This design was run with modified .lib files in place of the original ASAP7 PDK's. Gate delays, capacitances and power were changed (see the excerpt below), so these are not the results of the original ASAP7. The PDK's .lef, .gds and wire RC files are unchanged.

==> config.mk <==
export PLATFORM = asap7
export DESIGN_NAME = axis_rr_packet_arbiter
export DESIGN_NICKNAME = d
export VERILOG_FILES = /design/src/rtl/axis_rr_packet_arbiter.sv
export SDC_FILE = /design/constraint.sdc
export NUM_CORES = 1
export LEC_CHECK = 0
export BUFFER_PORTS_ARGS = -buffer_cell BUFx2_ASAP7_75t_R
export CAP_MARGIN = 20
export CORE_AREA = 1 1 5.1 5.3
export CORNER = TC
export CTS_BUF_LIST = BUFx8_ASAP7_75t_R
export DETAILED_ROUTE_END_ITERATION = 10
export DIE_AREA = 0 0 6.1 6.3
export MAX_ROUTING_LAYER = M5
export PLACE_DENSITY = 0.72
export SLEW_MARGIN = 20
export SYNTH_ARGS = -nofsm -noshare
export SYNTH_HDL_FRONTEND = slang
export SYNTH_SLANG_ARGS = --single-unit
export TC_NLDM_LIB_FILES = /design/modified/asap7sc7p5t_AO_RVT_TT_nldm_211120.lib /design/modified/asap7sc7p5t_INVBUF_RVT_TT_nldm_220122.lib /design/modified/asap7sc7p5t_OA_RVT_TT_nldm_211120.lib /design/modified/asap7sc7p5t_SIMPLE_RVT_TT_nldm_211120.lib /design/modified/asap7sc7p5t_SEQ_RVT_TT_nldm_220123.lib
export TNS_END_PERCENT = 50
==> constraint.sdc <==
# times in ps, capacitances in fF
create_clock -name clk -period 144 [get_ports clk]
set_input_delay 7.2 -clock clk [delete_from_list [all_inputs] [get_ports clk]]
set_output_delay 7.2 -clock clk [all_outputs]
set_load 0.5 [all_outputs]
==> src/rtl/axis_rr_packet_arbiter.sv <==
// axis_rr_packet_arbiter
// Packet-granular round-robin multiplexer of NUM_IN AXI-Stream sources onto a
// single AXI-Stream sink. No storage: the granted source is steered to the sink
// combinationally, and every other source sees tready=0 until the owner's tlast
// beat has been accepted.
//
// Optional idle-lock timeout: define AXIS_ARB_TIMEOUT_EN to release a lock whose
// owner has held tvalid low for TIMEOUT_CYCLES consecutive cycles.
//
// Handshake: a beat moves on a cycle where tvalid and tready are both high on the
// same interface. The arbiter never touches a source's tvalid/tdata/tlast; it only
// chooses which source reaches the sink and gates each source's tready.
//
// FSM state is visible on grant_valid (high exactly while LOCKED).
module axis_rr_packet_arbiter #(
    parameter int NUM_IN         = 2,
    parameter int AXIS_BYTES     = 1,
    parameter int TIMEOUT_CYCLES = 1024
) (
    input  logic                           clk,
    input  logic                           sresetn,
    output logic [NUM_IN-1:0]              s_axis_tready,
    input  logic [NUM_IN-1:0]              s_axis_tvalid,
    input  logic [NUM_IN-1:0]              s_axis_tlast,
    input  logic [NUM_IN*8*AXIS_BYTES-1:0] s_axis_tdata,
    input  logic                           m_axis_tready,
    output logic                           m_axis_tvalid,
    output logic                           m_axis_tlast,
    output logic [8*AXIS_BYTES-1:0]        m_axis_tdata,
    output logic                           grant_valid,
    output logic [$clog2(NUM_IN)-1:0]      grant_idx,
    output logic                           timeout_pulse
);

    localparam int            DW       = 8 * AXIS_BYTES;
    localparam int            IW       = $clog2(NUM_IN);
    localparam logic [IW-1:0] LAST_IDX = IW'(NUM_IN - 1);

    typedef enum logic {
        IDLE   = 1'b0,
        LOCKED = 1'b1
    } state_t;

    state_t        state;
    state_t        state_nxt;
    logic [IW-1:0] ptr;
    logic [IW-1:0] ptr_nxt;
    logic [IW-1:0] idx_nxt;
    logic [IW-1:0] sel;
    logic [IW-1:0] grant_inc;
    logic          any_req;
    logic          fwd_valid;
    logic          fwd_last;
    logic [DW-1:0] fwd_data;
    logic          tmo;

    if (NUM_IN < 2 || NUM_IN > 8) begin : g_chk_num_in
        $error("axis_rr_packet_arbiter: NUM_IN must be within 2..8");
    end
    if (TIMEOUT_CYCLES < 2) begin : g_chk_timeout
        $error("axis_rr_packet_arbiter: TIMEOUT_CYCLES must be at least 2");
    end

    // Round-robin pick: the requesting source closest at-or-after the pointer.
    // Offsets are walked from farthest to nearest so the nearest one wins.
    always_comb begin
        sel     = '0;
        any_req = 1'b0;
        for (int k = NUM_IN - 1; k >= 0; k--) begin
            for (int i = 0; i < NUM_IN; i++) begin
                if (s_axis_tvalid[i] &&
                    ((int'(ptr) + k == i) || (int'(ptr) + k == i + NUM_IN))) begin
                    sel     = IW'(i);
                    any_req = 1'b1;
                end
            end
        end
    end

    // Steer the granted source's beat toward the sink side.
    always_comb begin
        fwd_valid = 1'b0;
        fwd_last  = 1'b0;
        fwd_data  = '0;
        for (int i = 0; i < NUM_IN; i++) begin
            if (grant_idx == IW'(i)) begin
                fwd_valid = s_axis_tvalid[i];
                fwd_last  = s_axis_tlast[i];
                fwd_data  = s_axis_tdata[i*DW +: DW];
            end
        end
    end

    // Next state, pointer advance and per-state output gating.
    always_comb begin
        state_nxt     = state;
        ptr_nxt       = ptr;
        idx_nxt       = grant_idx;
        grant_inc     = (grant_idx == LAST_IDX) ? '0 : grant_idx + IW'(1);
        m_axis_tvalid = 1'b0;
        m_axis_tlast  = 1'b0;
        m_axis_tdata  = '0;
        s_axis_tready = '0;
        case (state)
            IDLE: begin
                if (any_req) begin
                    state_nxt = LOCKED;
                    idx_nxt   = sel;
                end
            end
            LOCKED: begin
                m_axis_tvalid = fwd_valid;
                m_axis_tlast  = fwd_last;
                m_axis_tdata  = fwd_data;
                for (int i = 0; i < NUM_IN; i++) begin
                    s_axis_tready[i] = (grant_idx == IW'(i)) && m_axis_tready;
                end
                // Release after the owner's tlast beat, or when the owner stalls out.
                if ((fwd_valid && m_axis_tready && fwd_last) || tmo) begin
                    state_nxt = IDLE;
                    ptr_nxt   = grant_inc;
                end
            end
            default: state_nxt = IDLE;
        endcase
    end

    // State, round-robin pointer and grant index registers.
    always_ff @(posedge clk) begin
        if (!sresetn) begin
            state     <= IDLE;
            ptr       <= '0;
            grant_idx <= '0;
        end else begin
            state     <= state_nxt;
            ptr       <= ptr_nxt;
            grant_idx <= idx_nxt;
        end
    end

    assign grant_valid = (state == LOCKED);

`ifdef AXIS_ARB_TIMEOUT_EN
    localparam int TCW = $clog2(TIMEOUT_CYCLES);

    logic [TCW-1:0] tcnt;

    // Expiry: the owner has now been silent for TIMEOUT_CYCLES cycles in a row.
    assign tmo = (state == LOCKED) && !fwd_valid &&
                 (tcnt == TCW'(TIMEOUT_CYCLES - 1));

    // Count consecutive silent cycles of the owner; any beat, expiry or IDLE clears.
    always_ff @(posedge clk) begin
        if (!sresetn || (state != LOCKED) || fwd_valid || tmo) begin
            tcnt <= '0;
        end else begin
            tcnt <= tcnt + TCW'(1);
        end
    end

    assign timeout_pulse = tmo;
`else
    assign tmo           = 1'b0;
    assign timeout_pulse = 1'b0;
`endif

endmodule

==> asap7_excerpts/config.mk <==
# Excerpt of asap7/config.mk
# The design's config.mk overrides what is set with ?=.
export DONT_USE_CELLS          = *x1p*_ASAP7* *xp*_ASAP7*
export DONT_USE_CELLS          += SDF* ICG*
export PLACE_DENSITY ?= 0.60
export MIN_ROUTING_LAYER       ?= M2
export MIN_CLK_ROUTING_LAYER   ?= M4
export MAX_ROUTING_LAYER       ?= M7
==> asap7_excerpts/tech.lef <==
# Excerpt of asap7/lef/asap7_tech_1x_201209.lef
LAYER M1
  TYPE ROUTING ;
  DIRECTION VERTICAL ;
  PITCH 0.036 ;
  WIDTH 0.018 ;
END M1
LAYER M2
  TYPE ROUTING ;
  DIRECTION HORIZONTAL ;
  WIDTH 0.018 ;
  PITCH 0.045 0.036 ;
END M2
LAYER M3
  TYPE ROUTING ;
  DIRECTION VERTICAL ;
  PITCH 0.036 ;
  WIDTH 0.018 ;
END M3
LAYER M4
  TYPE ROUTING ;
  DIRECTION HORIZONTAL ;
  PITCH 0.048 ;
  WIDTH 0.024 ;
END M4
LAYER M5
  TYPE ROUTING ;
  DIRECTION VERTICAL ;
  PITCH 0.048 ;
  WIDTH 0.024 ;
END M5
LAYER M6
  TYPE ROUTING ;
  DIRECTION HORIZONTAL ;
  PITCH 0.064 ;
  WIDTH 0.032 ;
END M6
LAYER M7
  TYPE ROUTING ;
  DIRECTION VERTICAL ;
  PITCH 0.064 ;
  WIDTH 0.032 ;
  TYPE ROUTING ;
  DIRECTION VERTICAL ;
END M7
# Excerpt of asap7/lef/asap7sc7p5t_28_R_1x_220121a.lef
SITE asap7sc7p5t
  CLASS CORE ;
  SIZE 0.054 BY 0.270 ;
END asap7sc7p5t
==> asap7_excerpts/setRC.tcl <==
# Excerpt of asap7/setRC.tcl
# kohm/um and fF/um, for estimates until the routed wires are extracted.
set_layer_rc -layer M2 -resistance 4.62311E-02 -capacitance 1.84542E-01
set_layer_rc -layer M3 -resistance 3.63251E-02 -capacitance 1.53955E-01
set_layer_rc -layer M4 -resistance 2.03083E-02 -capacitance 1.89434E-01
set_layer_rc -layer M5 -resistance 1.93005E-02 -capacitance 1.71593E-01
set_layer_rc -layer M6 -resistance 1.18619E-02 -capacitance 1.76146E-01
set_layer_rc -layer M7 -resistance 1.25311E-02 -capacitance 1.47030E-01
set_wire_rc -signal -resistance 3.23151E-02 -capacitance 1.73323E-01
set_wire_rc -clock -resistance 5.13971E-02 -capacitance 1.44549E-01
==> asap7_excerpts/modified/cells.lib <==
/* modified .lib (not the original values) */
/* Excerpt of the modified library that the flow read. It holds, for a selection of cell families,
   the type with the most total area after synthesis (run 1). Some cells of the worst setup path
   after synthesis (run 1) are included. Delay tables are given for some arcs of that path, cut to
   the rows and columns near its slews and loads. Where several tables fit an arc's edges, the
   slowest sets its delay; tables that set no delay on this path are left out. Further tables are
   examples, with their first few index points only. All files have the units and conditions of the
   first. Everything else is left out. */
/* /design/modified/asap7sc7p5t_AO_RVT_TT_nldm_211120.lib (modified) */
library (asap7sc7p5t_AO_RVT_TT_nldm_211120) {
  delay_model : table_lookup;
  capacitive_load_unit (1,ff);
  leakage_power_unit : "1pW";
  time_unit : "1ps";
  voltage_unit : "1V";
  nom_voltage : 0.7;
  lu_table_template (delay_template_7x7_x1) {
    variable_1 : input_net_transition;
    variable_2 : total_output_net_capacitance;
  }
  power_lut_template (power_template_7x7_x1) {
    variable_1 : input_transition_time;
    variable_2 : total_output_net_capacitance;
  }
  cell (AO21x1_ASAP7_75t_R) {
    area : 0.08748;
    leakage_power () {
      value : 158.946;
    }
    pin (Y) {
      direction : output;
      function : "(A1 * A2) + (B)";
      internal_power () {
        related_pin : "B";
        when : "(!A1 * !A2)";
        rise_power (power_template_7x7_x1) {
          index_1 ("5, 10");
          index_2 ("0.72, 1.44");
          values ( \
            "0.109158, 0.113536", \
            "0.104665, 0.108796" \
          );
        }
      }
    }
    pin (A1) {
      direction : input;
      capacitance : 0.45038;
      rise_capacitance : 0.45038;
      fall_capacitance : 0.443458;
    }
    pin (A2) {
      direction : input;
      capacitance : 0.461716;
      rise_capacitance : 0.461716;
      fall_capacitance : 0.461384;
    }
    pin (B) {
      direction : input;
      capacitance : 0.462297;
      rise_capacitance : 0.457253;
      fall_capacitance : 0.462297;
    }
  }
  cell (AOI21x1_ASAP7_75t_R) {
    area : 0.11664;
    pin (Y) {
      direction : output;
      function : "(!A1 * !B) + (!A2 * !B)";
      timing () {
        related_pin : "B";
        timing_sense : negative_unate;
        timing_type : combinational;
        when : "(A1 * !A2)";
        cell_fall (delay_template_7x7_x1) {
          index_1 ("5, 10, 20");
          index_2 ("0.72, 1.44");
          values ( \
            "6.41712, 8.24648", \
            "8.08114, 9.90448", \
            "10.502, 12.9204" \
          );
        }
      }
    }
    pin (A1) {
      direction : input;
      capacitance : 0.901141;
      rise_capacitance : 0.890052;
      fall_capacitance : 0.901141;
    }
    pin (A2) {
      direction : input;
      capacitance : 0.780264;
      rise_capacitance : 0.780264;
      fall_capacitance : 0.779597;
    }
    pin (B) {
      direction : input;
      capacitance : 0.91884;
      rise_capacitance : 0.91884;
      fall_capacitance : 0.917244;
    }
  }
}
/* /design/modified/asap7sc7p5t_INVBUF_RVT_TT_nldm_220122.lib (modified) */
library (asap7sc7p5t_INVBUF_RVT_TT_nldm_211120) {
  lu_table_template (delay_template_7x7_x1) {
    variable_1 : input_net_transition;
    variable_2 : total_output_net_capacitance;
  }
  cell (BUFx2_ASAP7_75t_R) {
    area : 0.0729;
    leakage_power () {
      value : 238.745;
    }
    pin (Y) {
      direction : output;
      function : "A";
    }
    pin (A) {
      direction : input;
      capacitance : 0.454137;
      rise_capacitance : 0.454137;
      fall_capacitance : 0.454095;
    }
  }
  cell (BUFx6f_ASAP7_75t_R) {
    area : 0.1458;
    pin (Y) {
      direction : output;
      function : "A";
      timing () {
        related_pin : "A";
        timing_sense : positive_unate;
        timing_type : combinational;
        cell_rise (delay_template_7x7_x1) {
          index_1 ("10, 20, 40, 80");
          index_2 ("2.88, 5.76, 11.52");
          values ( \
            "9.35934, 10.7367, 13.1641", \
            "11.2435, 12.6154, 15.0327", \
            "14.0849, 15.4987, 17.9426", \
            "17.9592, 19.4393, 21.9257" \
          );
        }
      }
    }
    pin (A) {
      direction : input;
      capacitance : 1.02244;
      rise_capacitance : 1.02144;
      fall_capacitance : 1.02244;
    }
  }
  cell (INVx1_ASAP7_75t_R) {
    area : 0.04374;
    leakage_power () {
      value : 104.364;
    }
    pin (Y) {
      direction : output;
      function : "!A";
      timing () {
        related_pin : "A";
        timing_sense : negative_unate;
        timing_type : combinational;
        cell_rise (delay_template_7x7_x1) {
          index_1 ("5, 10");
          index_2 ("0.72, 1.44, 2.88");
          values ( \
            "5.38758, 7.67618, 12.1489", \
            "6.7855, 9.0604, 13.5041" \
          );
        }
      }
    }
    pin (A) {
      direction : input;
      capacitance : 0.43395;
      rise_capacitance : 0.43395;
      fall_capacitance : 0.433753;
    }
  }
}
/* /design/modified/asap7sc7p5t_SIMPLE_RVT_TT_nldm_211120.lib (modified) */
library (asap7sc7p5t_SIMPLE_RVT_TT_nldm_211120) {
  lu_table_template (delay_template_7x7_x1) {
    variable_1 : input_net_transition;
    variable_2 : total_output_net_capacitance;
  }
  power_lut_template (power_template_7x7_x1) {
    variable_1 : input_transition_time;
    variable_2 : total_output_net_capacitance;
  }
  cell (AND2x2_ASAP7_75t_R) {
    area : 0.08748;
    leakage_power () {
      value : 215.692;
    }
    pin (Y) {
      direction : output;
      function : "(A * B)";
      internal_power () {
        related_pin : "B";
        rise_power (power_template_7x7_x1) {
          index_1 ("5, 10, 20");
          index_2 ("1.44, 2.88");
          values ( \
            "0.150583, 0.157401", \
            "0.147675, 0.154417", \
            "0.142436, 0.146349" \
          );
        }
      }
    }
    pin (A) {
      direction : input;
      capacitance : 0.473659;
      rise_capacitance : 0.473659;
      fall_capacitance : 0.460701;
    }
    pin (B) {
      direction : input;
      capacitance : 0.515796;
      rise_capacitance : 0.515504;
      fall_capacitance : 0.515796;
    }
  }
  cell (AND2x4_ASAP7_75t_R) {
    area : 0.1458;
    pin (Y) {
      direction : output;
      function : "(A * B)";
      timing () {
        related_pin : "A";
        timing_sense : positive_unate;
        timing_type : combinational;
        cell_rise (delay_template_7x7_x1) {
          index_1 ("5, 10");
          index_2 ("2.88, 5.76, 11.52");
          values ( \
            "12.9616, 15.4049, 19.6727", \
            "13.7852, 16.2334, 20.5011" \
          );
        }
      }
    }
    pin (A) {
      direction : input;
      capacitance : 1.00236;
      rise_capacitance : 1.00236;
      fall_capacitance : 0.980137;
    }
    pin (B) {
      direction : input;
      capacitance : 0.966689;
      rise_capacitance : 0.965741;
      fall_capacitance : 0.966689;
    }
  }
  cell (NAND2x1_ASAP7_75t_R) {
    area : 0.08748;
    leakage_power () {
      value : 158.75;
    }
    pin (Y) {
      direction : output;
      function : "(!A) + (!B)";
      timing () {
        related_pin : "A";
        timing_sense : negative_unate;
        timing_type : combinational;
        cell_rise (delay_template_7x7_x1) {
          index_1 ("5, 10");
          index_2 ("0.72, 1.44");
          values ( \
            "9.54693, 12.274", \
            "11.1251, 13.9417" \
          );
        }
      }
    }
    pin (A) {
      direction : input;
      capacitance : 0.831754;
      rise_capacitance : 0.831754;
      fall_capacitance : 0.801336;
    }
    pin (B) {
      direction : input;
      capacitance : 0.831878;
      rise_capacitance : 0.830628;
      fall_capacitance : 0.831878;
    }
  }
  cell (NOR2x1_ASAP7_75t_R) {
    area : 0.08748;
    leakage_power () {
      value : 143.61;
    }
    pin (Y) {
      direction : output;
      function : "(!A * !B)";
      timing () {
        related_pin : "A";
        timing_sense : negative_unate;
        timing_type : combinational;
        cell_rise (delay_template_7x7_x1) {
          index_1 ("5, 10, 20");
          index_2 ("0.72, 1.44, 2.88");
          values ( \
            "5.50771, 7.17269, 10.4527", \
            "6.40001, 8.07812, 11.3752", \
            "7.81672, 9.68403, 12.9988" \
          );
        }
      }
    }
    pin (A) {
      direction : input;
      capacitance : 0.801088;
      rise_capacitance : 0.770994;
      fall_capacitance : 0.801088;
    }
    pin (B) {
      direction : input;
      capacitance : 0.813744;
      rise_capacitance : 0.813744;
      fall_capacitance : 0.811768;
    }
  }
  cell (OR4x1_ASAP7_75t_R) {
    area : 0.10206;
    leakage_power () {
      value : 113.698;
    }
    pin (Y) {
      direction : output;
      function : "(A) + (B) + (C) + (D)";
      timing () {
        related_pin : "C";
        timing_sense : positive_unate;
        timing_type : combinational;
        cell_fall (delay_template_7x7_x1) {
          index_1 ("5, 10, 20");
          index_2 ("0.72, 1.44");
          values ( \
            "25.9006, 28.8266", \
            "26.6559, 29.5868", \
            "28.1115, 31.0533" \
          );
        }
      }
    }
    pin (A) {
      direction : input;
      capacitance : 0.602137;
      rise_capacitance : 0.602137;
      fall_capacitance : 0.598423;
    }
    pin (B) {
      direction : input;
      capacitance : 0.557374;
      rise_capacitance : 0.546485;
      fall_capacitance : 0.557374;
    }
    pin (C) {
      direction : input;
      capacitance : 0.553255;
      rise_capacitance : 0.542399;
      fall_capacitance : 0.553255;
    }
    pin (D) {
      direction : input;
      capacitance : 0.572904;
      rise_capacitance : 0.56034;
      fall_capacitance : 0.572904;
    }
  }
  cell (TIELOx1_ASAP7_75t_R) {
    area : 0.04374;
    leakage_power () {
      value : 1.92048;
    }
    pin (L) {
      direction : output;
      function : "0";
    }
  }
}
/* /design/modified/asap7sc7p5t_SEQ_RVT_TT_nldm_220123.lib (modified) */
library (asap7sc7p5t_SEQ_RVT_TT_nldm_220123) {
  lu_table_template (delay_template_7x7) {
    variable_1 : input_net_transition;
    variable_2 : total_output_net_capacitance;
  }
  power_lut_template (passive_power_template_7x1) {
    variable_1 : input_transition_time;
  }
  cell (DFFHQNx1_ASAP7_75t_R) {
    area : 0.2916;
    leakage_power () {
      value : 291.766;
    }
    pin (QN) {
      direction : output;
      function : "IQN";
      timing () {
        related_pin : "CLK";
        timing_sense : non_unate;
        timing_type : rising_edge;
        cell_rise (delay_template_7x7) {
          index_1 ("5, 10, 20");
          index_2 ("0.72, 1.44, 2.88");
          values ( \
            "37.9773, 41.9244, 48.3529", \
            "39.3752, 43.3267, 49.7565", \
            "42.0144, 45.967, 52.3961" \
          );
        }
      }
    }
    pin (CLK) {
      direction : input;
      capacitance : 0.337063;
      rise_capacitance : 0.336872;
      fall_capacitance : 0.337063;
      internal_power () {
        when : "(!D * !QN)";
        fall_power (passive_power_template_7x1) {
          index_1 ("5, 10, 20");
          values ( \
            "0.550884, 0.547589, 0.541926" \
          );
        }
      }
    }
    pin (D) {
      direction : input;
      capacitance : 0.396764;
      rise_capacitance : 0.396764;
      fall_capacitance : 0.394551;
    }
    ff (IQN,IQNN) {
      clocked_on : "CLK";
      next_state : "!D";
    }
  }
}
(results with the modified .lib)
* The excerpt's cells in the synthesized netlist (run 1)
Instances and area:
- AND2x2 | number 18, area of all instances 1.575 sq um
- DFFHQNx1 | number 3, area of all instances 0.875 sq um
- AO21x1 | number 8, area of all instances 0.700 sq um
- AOI21x1 | number 2, area of all instances 0.233 sq um
- BUFx2 | number 3, area of all instances 0.219 sq um
- NAND2x1 | number 2, area of all instances 0.175 sq um
- NOR2x1 | number 2, area of all instances 0.175 sq um
- AND2x4 | number 1, area of all instances 0.146 sq um
- BUFx6f | number 1, area of all instances 0.146 sq um
- INVx1 | number 3, area of all instances 0.131 sq um
- OR4x1 | number 1, area of all instances 0.102 sq um
- TIELOx1 | number 1, area of all instances 0.044 sq um
- types not in the excerpt (6) | number 8, area of all instances 0.816 sq um
- all cells | number 53, area of all instances 5.336 sq um

* Slew, load and delay along the worst setup path after synthesis (run 1)
No wires, ideal clock.
Launch: path kind register -> register, launch clock arrival 0.0 ps
Arcs:
- DFFHQNx1 | pins CLK -> QN, edge in and out rise -> rise, input slew 0.0 ps, load capacitance 2.33 fF, arc delay 44.5 ps
- BUFx6f | pins A -> Y, edge in and out rise -> rise, input slew 26.3 ps, load capacitance 5.33 fF, arc delay 13.3 ps
- AND2x4 | pins A -> Y, edge in and out rise -> rise, input slew 7.2 ps, load capacitance 0.92 fF, arc delay 11.7 ps
- AOI21x1 | pins B -> Y, edge in and out rise -> fall, input slew 5.1 ps, load capacitance 1.37 fF, arc delay 8.1 ps
- OR4x1 | pins C -> Y, edge in and out fall -> fall, input slew 15.0 ps, load capacitance 1.26 fF, arc delay 29.6 ps
- AOI211x1 | pins A2 -> Y, edge in and out fall -> rise, input slew 13.0 ps, load capacitance 0.40 fF, arc delay 12.7 ps
At the end point: arrival 119.9 ps, required time 127.1 ps, path slack 7.2 ps

(results with the modified .lib)
==> flow_summary.ini, run 1 <==
[drt]
routed_wl_um = 152
final_antenna_net_count = 0
drt-wirelength-per-cell_um = 1.20
vias = 596
drt_iter0_drc = 9
first_pass_iters = 2
drcViolationCount = 0
via_per_inst = 4.69

[flow_run]
drv_cap = 0

[synthesis]
synth_area_leaders = AND2x2, DFFHQNx1, AO21x1, AND3x1, AOI21x1
syn-num-nets = 76
syn_area_um2 = 5.34
ys_warn_count = 1
syn_inst = 53
syn_avg_cell_area_um2 = 0.101
synthFlopType = DFFHQNx1
synth.yosys.seq_area_share_pct = 16.4
synthDistinctLibCells = 18
synth_top_area_share_pct = 29.5
synth_seq_cells = 3
yosys.area.top_type = AND2x2
async_reset_ff_share_pct = 0
yosys-top-cells-count = AND2x2, AO21x1
yosysMostFrequentCell = AND2x2

[setup_path]
worst-path-buf-inv = 3
cp-end-kind = output pin
crit_fanout = 5
r2r-end = ptr
arrival_ps = 137
critPathMaxStageDelay_ps = 36
startpoint_type = flip-flop
worstReg2RegStart = grant_idx
critPathRequiredTime_ps = 137
path_class = flip-flop to output pin
rr_worst_depth = 6
crit_family = flip-flops
reg2reg_slack_ps = 6
path_cells = BUFx3 -> BUFx3 -> AND2x2 -> AO21x1 -> AND2x2 -> BUFx2
slowest_stage = DFFHQNx1

[cts]
clk_pin_slew_ps = 5
cts_tree = done
cts_max_level = 1
cts_root_buf = BUFx8
cts.sinks = 3
cts_buffers = 3
clock_latency_ps = 22
clockBufferDepth = 2

[timing]
finalHoldViolCount = 0
fmax_mhz = 6920
layout_setup_ws_ps = -0.509
final-setup-viol-count = 3
tightestPinTransition_ps = 23.0
min_period_ps = 145
slew_headroom_pct = 92.8
skew_ps = 0.177
maxSlewViolCount = 0
rsz0062_at_grt = yes
post-route-period-util_pct = 100

[die]
fp.dieH_um = 6.30
start_util_pct = 32.5
die-area_um2 = 38.4
core_area_um2 = 16.4
chipWidth_um = 6.10
rows = 15
io_pins = 38

[final_layout]
drive_gt1_share_pct = 69.1
instances_no_fill = 127
area_growth_pct = 84.7
antenna_cells = 0
num-nets-final = 121

[placement]
io_buffers = 36
hpwl_um = 134
globalplace.congestion = 0.546
dpl.cell_count = 118
dp_slack_ps = 4.15

[power]
ir_worst_vdd_mv = 4.65
power.leakage_uw = 0.0145
p_per_area_nw_per_um2 = 22400

[min_path]
whs_endpoint = grant_valid
hold_class = input port to flip-flop
holdPathStages = 3
min_from = sresetn

[global_routing]
grt_pass1_wl_um = 248
grt_pass1_vias = 622
grt_overflow = 0
grt_max_degree = 12
globalRouteTotalUtil_pct = 6.52

[outcome]
status = finished with violations
violations = setup timing
flip-flops by register name, summed over array words and instances (netlist names):
signal	flops
grant_valid	1
grant_idx	1
ptr	1
what timing repair did:
item | CTS | global route
gates resized for setup | 2 | 5
pin swaps | 0 | 2
hold endpoints to repair | 3 | 0
gates cloned | 0 | 1
setup buffers | 1 | 2
setup endpoints to repair | 8 | 10
hold buffers | 1 | 0
area by class of cell:
cell class                      count  area [µm²]
Inverter                            4       0.204
Sequential cell                     3       0.875
Timing Repair Buffer               44        3.43
Tap cell                           30       0.875
Tie cell                            1      0.0437
Clock buffer                        3       0.525
Clock inverter                      1      0.0437
Multi-Input combinational cell     41        3.86
Fill cell                         106        6.55
metrics by stage:
stage	utilization, %	area [µm²]	power [µW]	setup TNS [ps]	hold slack, ps
6_report	60.1	9.86	220	-0.721	4.06
4_1_cts	58.0	9.52	217	0	4.13
5_1_grt	60.1	9.86	228	-22.7	4.88
3_5_place_dp	53.2	8.73	89.5	0	18.2
2_1_floorplan	-	5.34	59.5	0	6.45
3_3_place_gp	53.2	8.73	88.9	0	17.4
tightest hold or removal path: stages:
cell	delay, ps
BUFx2	8
BUFx2	10
AND3x1	9
cell usage in the layout (no fill, tap or decap):
master    instances
AND2x2           18
AND2x4            1
AND3x1            3
AND5x1            1
AO21x1            8
AO32x1            1
AOI211x1          1
AOI21x1           2
BUFx2            35
BUFx3             7
BUFx4f            1
BUFx6f            1
BUFx8             3
DFFHQNx1          3
INVx1             4
INVx3             1
NAND2x1           2
NOR2x1            2
OR3x1             1
OR4x1             1
TIELOx1           1
report_power, final:
part	total (µW)	internal (µW)	switching (µW)
Combinational	69.4	49.6	19.7
Clock	124	112	12.2
Sequential	26.7	25.9	0.804
Total	220	188	32.8
metal layers:
metal  vias to the layer above  routed length, µm  track usage, %
M1                         260                  -               -
M2                         274                 54            10.3
M3                          48                 59            8.71
M4                          14                 27            2.75
M5                           0                 10            3.16
M6                           0                  0               -
M7                           -                  0               -
cells by family (layout without fill, tap and decap cells):
family	count (synthesis)	count (layout)	synth area share (%)
and+or+nand+nor	29	29	49.5
AOI/OAI and AO/OA	12	12	23.0
buffers and inverters	8	52	10.4
DFF	3	3	16.4
other	1	1	0.820
worst max path at each step:
stage | startpoint | endpoint | slack [ps] | cells past startpoint
CTS | grant_idx | m_axis_tdata[2] | 0.4 | 6
floorplan | grant_idx | ptr | 7 | 5
global route | grant_idx | m_axis_tdata[1] | -4 | 6
global placement | grant_idx | ptr | 9 | 4
finish | grant_idx | m_axis_tdata[6] | -0.5 | 6
detailed placement | grant_idx | ptr | 4 | 4
No activity file was read; power rests on OpenSTA's default activity.
==> run 2, diff against run 1 <==
--- a/config.mk
+++ b/config.mk
@@ -5,15 +5,15 @@
 export SDC_FILE = /design/constraint.sdc
 export NUM_CORES = 1
 export LEC_CHECK = 0
-export BUFFER_PORTS_ARGS = -buffer_cell BUFx2_ASAP7_75t_R
 export CAP_MARGIN = 20
 export CORE_AREA = 1 1 5.1 5.3
 export CORNER = TC
 export CTS_BUF_LIST = BUFx8_ASAP7_75t_R
 export DETAILED_ROUTE_END_ITERATION = 10
 export DIE_AREA = 0 0 6.1 6.3
+export DONT_BUFFER_PORTS = 1
 export MAX_ROUTING_LAYER = M5
-export PLACE_DENSITY = 0.72
+export PLACE_DENSITY = 0.51
 export SLEW_MARGIN = 20
 export SYNTH_ARGS = -nofsm -noshare
 export SYNTH_HDL_FRONTEND = slang
(results with the modified .lib)
==> flow_summary.ini, run 2 (synthesis gave the netlist of run 1 again) <==
[outcome]
status = finished, final reports clean

[setup_path]
crit_fanout = 5
crit_top_cell = AND2x2
startpoint_type = flip-flop
crit_family = flip-flops
cp-end-kind = output pin
path_cells = BUFx3 -> AND2x2 -> AO21x1 -> AND2x2
critPathMaxStageDelay_ps = 50
critPathRequiredTime_ps = 137
worst-path-buf-inv = 1
slowest_stage = DFFHQNx1
path_class = flip-flop to output pin
arrival_ps = 134

[placement]
globalplace.congestion = 0.480
hpwl_um = 114
dp_slack_ps = 4.63
io_buffers = 0

[cts]
cts_root_buf = BUFx8
cts_buffers = 3
cts_tree = done
cts_setup_buffers = 0
clk_pin_slew_ps = 5
clock_latency_ps = 22
cts.sinks = 3
cts_max_level = 1
clockBufferDepth = 2

[min_path]
hold_class = input port to flip-flop

[drt]
drt_iter0_drc = 3
vias = 470
final_antenna_net_count = 0
first_pass_iters = 2
drt-wirelength-per-cell_um = 1.43
drcViolationCount = 0
routed_wl_um = 129
via_per_inst = 5.22

[global_routing]
grt_pass1_vias = 460
globalRouteTotalUtil_pct = 5.47
grt_overflow = 0
grt_max_degree = 13
grt_pass1_wl_um = 201

[power]
power.leakage_uw = 0.00872
ir_worst_vdd_mv = 6.47
p_switching_uw = 27.2
power.internal_uw = 162
p_clk_share_pct = 65.6
switching_share_pct = 14.3
p_per_area_nw_per_um2 = 26900
pwr-share-comb_pct = 19.6
power_frac_seq_pct = 14.8

[final_layout]
utilization_pct = 42.9
antenna_cells = 0
num-nets-final = 84
fill_cells = 105
drive_gt1_share_pct = 50.0
final_cell_mix = AND2x2, AO21x1, INVx1
area_growth_pct = 32.0
final_common_cell = AND2x2

[timing]
layout_setup_ws_ps = 3.09
slew_headroom_pct = 87.3
final-setup-viol-count = 0
rsz0062_at_grt = yes
hold_slack_ps = 6.07
fmax_mhz = 7100
tightestPinTransition_ps = 40.7
finalHoldViolCount = 0
skew_ps = 0.229
maxSlewViolCount = 0
post-route-period-util_pct = 97.9
min_period_ps = 141

[die]
chipWidth_um = 6.10
rows = 15
io_pins = 38
die-area_um2 = 38.4
start_util_pct = 32.5
core_area_um2 = 16.4
fp.dieH_um = 6.30

[flow_run]
drv_cap = 0
==> run 2: layout make-up <==
| class | count | area (µm²) | share of cell area, % |
|---|---|---|---|
| Inverter | 4 | 0.190 | 2.69 |
| Tie cell | 1 | 0.0437 | 0.621 |
| Clock inverter | 1 | 0.0437 | 0.621 |
| Clock buffer | 3 | 0.525 | 7.45 |
| Sequential cell | 3 | 0.875 | 12.4 |
| Timing Repair Buffer | 7 | 0.627 | 8.90 |
| Tap cell | 30 | 0.875 | 12.4 |
| Multi-Input combinational cell | 41 | 3.86 | 54.9 |
==> run 2: final timing paths <==
check	startpoint	to	slack, ps	cells past startpoint
min	m_axis_tready	ptr	6	3
max reg2reg	grant_idx	ptr	7	4
min reg2reg	ptr	ptr	49	1
max	grant_idx	m_axis_tdata[5]	3	4
==> run 2: power by group through the flow <==
stage	clock, µW	combinational (µW)	sequential (µW)
after CTS	125	36.6	28.0
after global placement	0	34.0	28.2
after global routing	127	39.0	28.2
after floorplan	0	31.6	27.8
final	124	37.1	28.0
after detailed placement	0	34.1	28.3
==> run 2: repair_timing <==
| item | in CTS | in global routing |
|---|---|---|
| hold buffers | 3 | 0 |
| hold endpoints to repair | 3 | 0 |
| setup endpoints to repair | 0 | 8 |
| gates resized for setup | 0 | 2 |
==> run 2: worst min-delay path: cells and delay by family <==
family                 cells  cell delay (ps)
AOI/OAI and AO/OA          1               15
buffers and inverters      1                3
and+or+nand+nor            1               11
==> run 2: through the flow <==
| step | power [µW] | cells | TNS [ps] | area, µm² |
|---|---|---|---|---|
| after global routing | 195 | 90 | -2.82 | 7.04 |
| after detailed placement | 62.4 | 83 | 0 | 6.20 |
| final | 189 | 90 | 0 | 7.04 |
| after floorplan | 59.5 | 53 | 0 | 5.34 |
| after global placement | 62.2 | 83 | 0 | 6.20 |
| after CTS | 190 | 90 | 0 | 6.98 |
==> run 2: routing by layer <==
layer	GRT usage, %	vias to the layer above	wire length, µm
M1	-	186	-
M2	6.93	214	36
M3	6.35	49	49
M4	3.78	21	25
M5	4.35	0	18
M6	-	0	0
M7	-	-	0
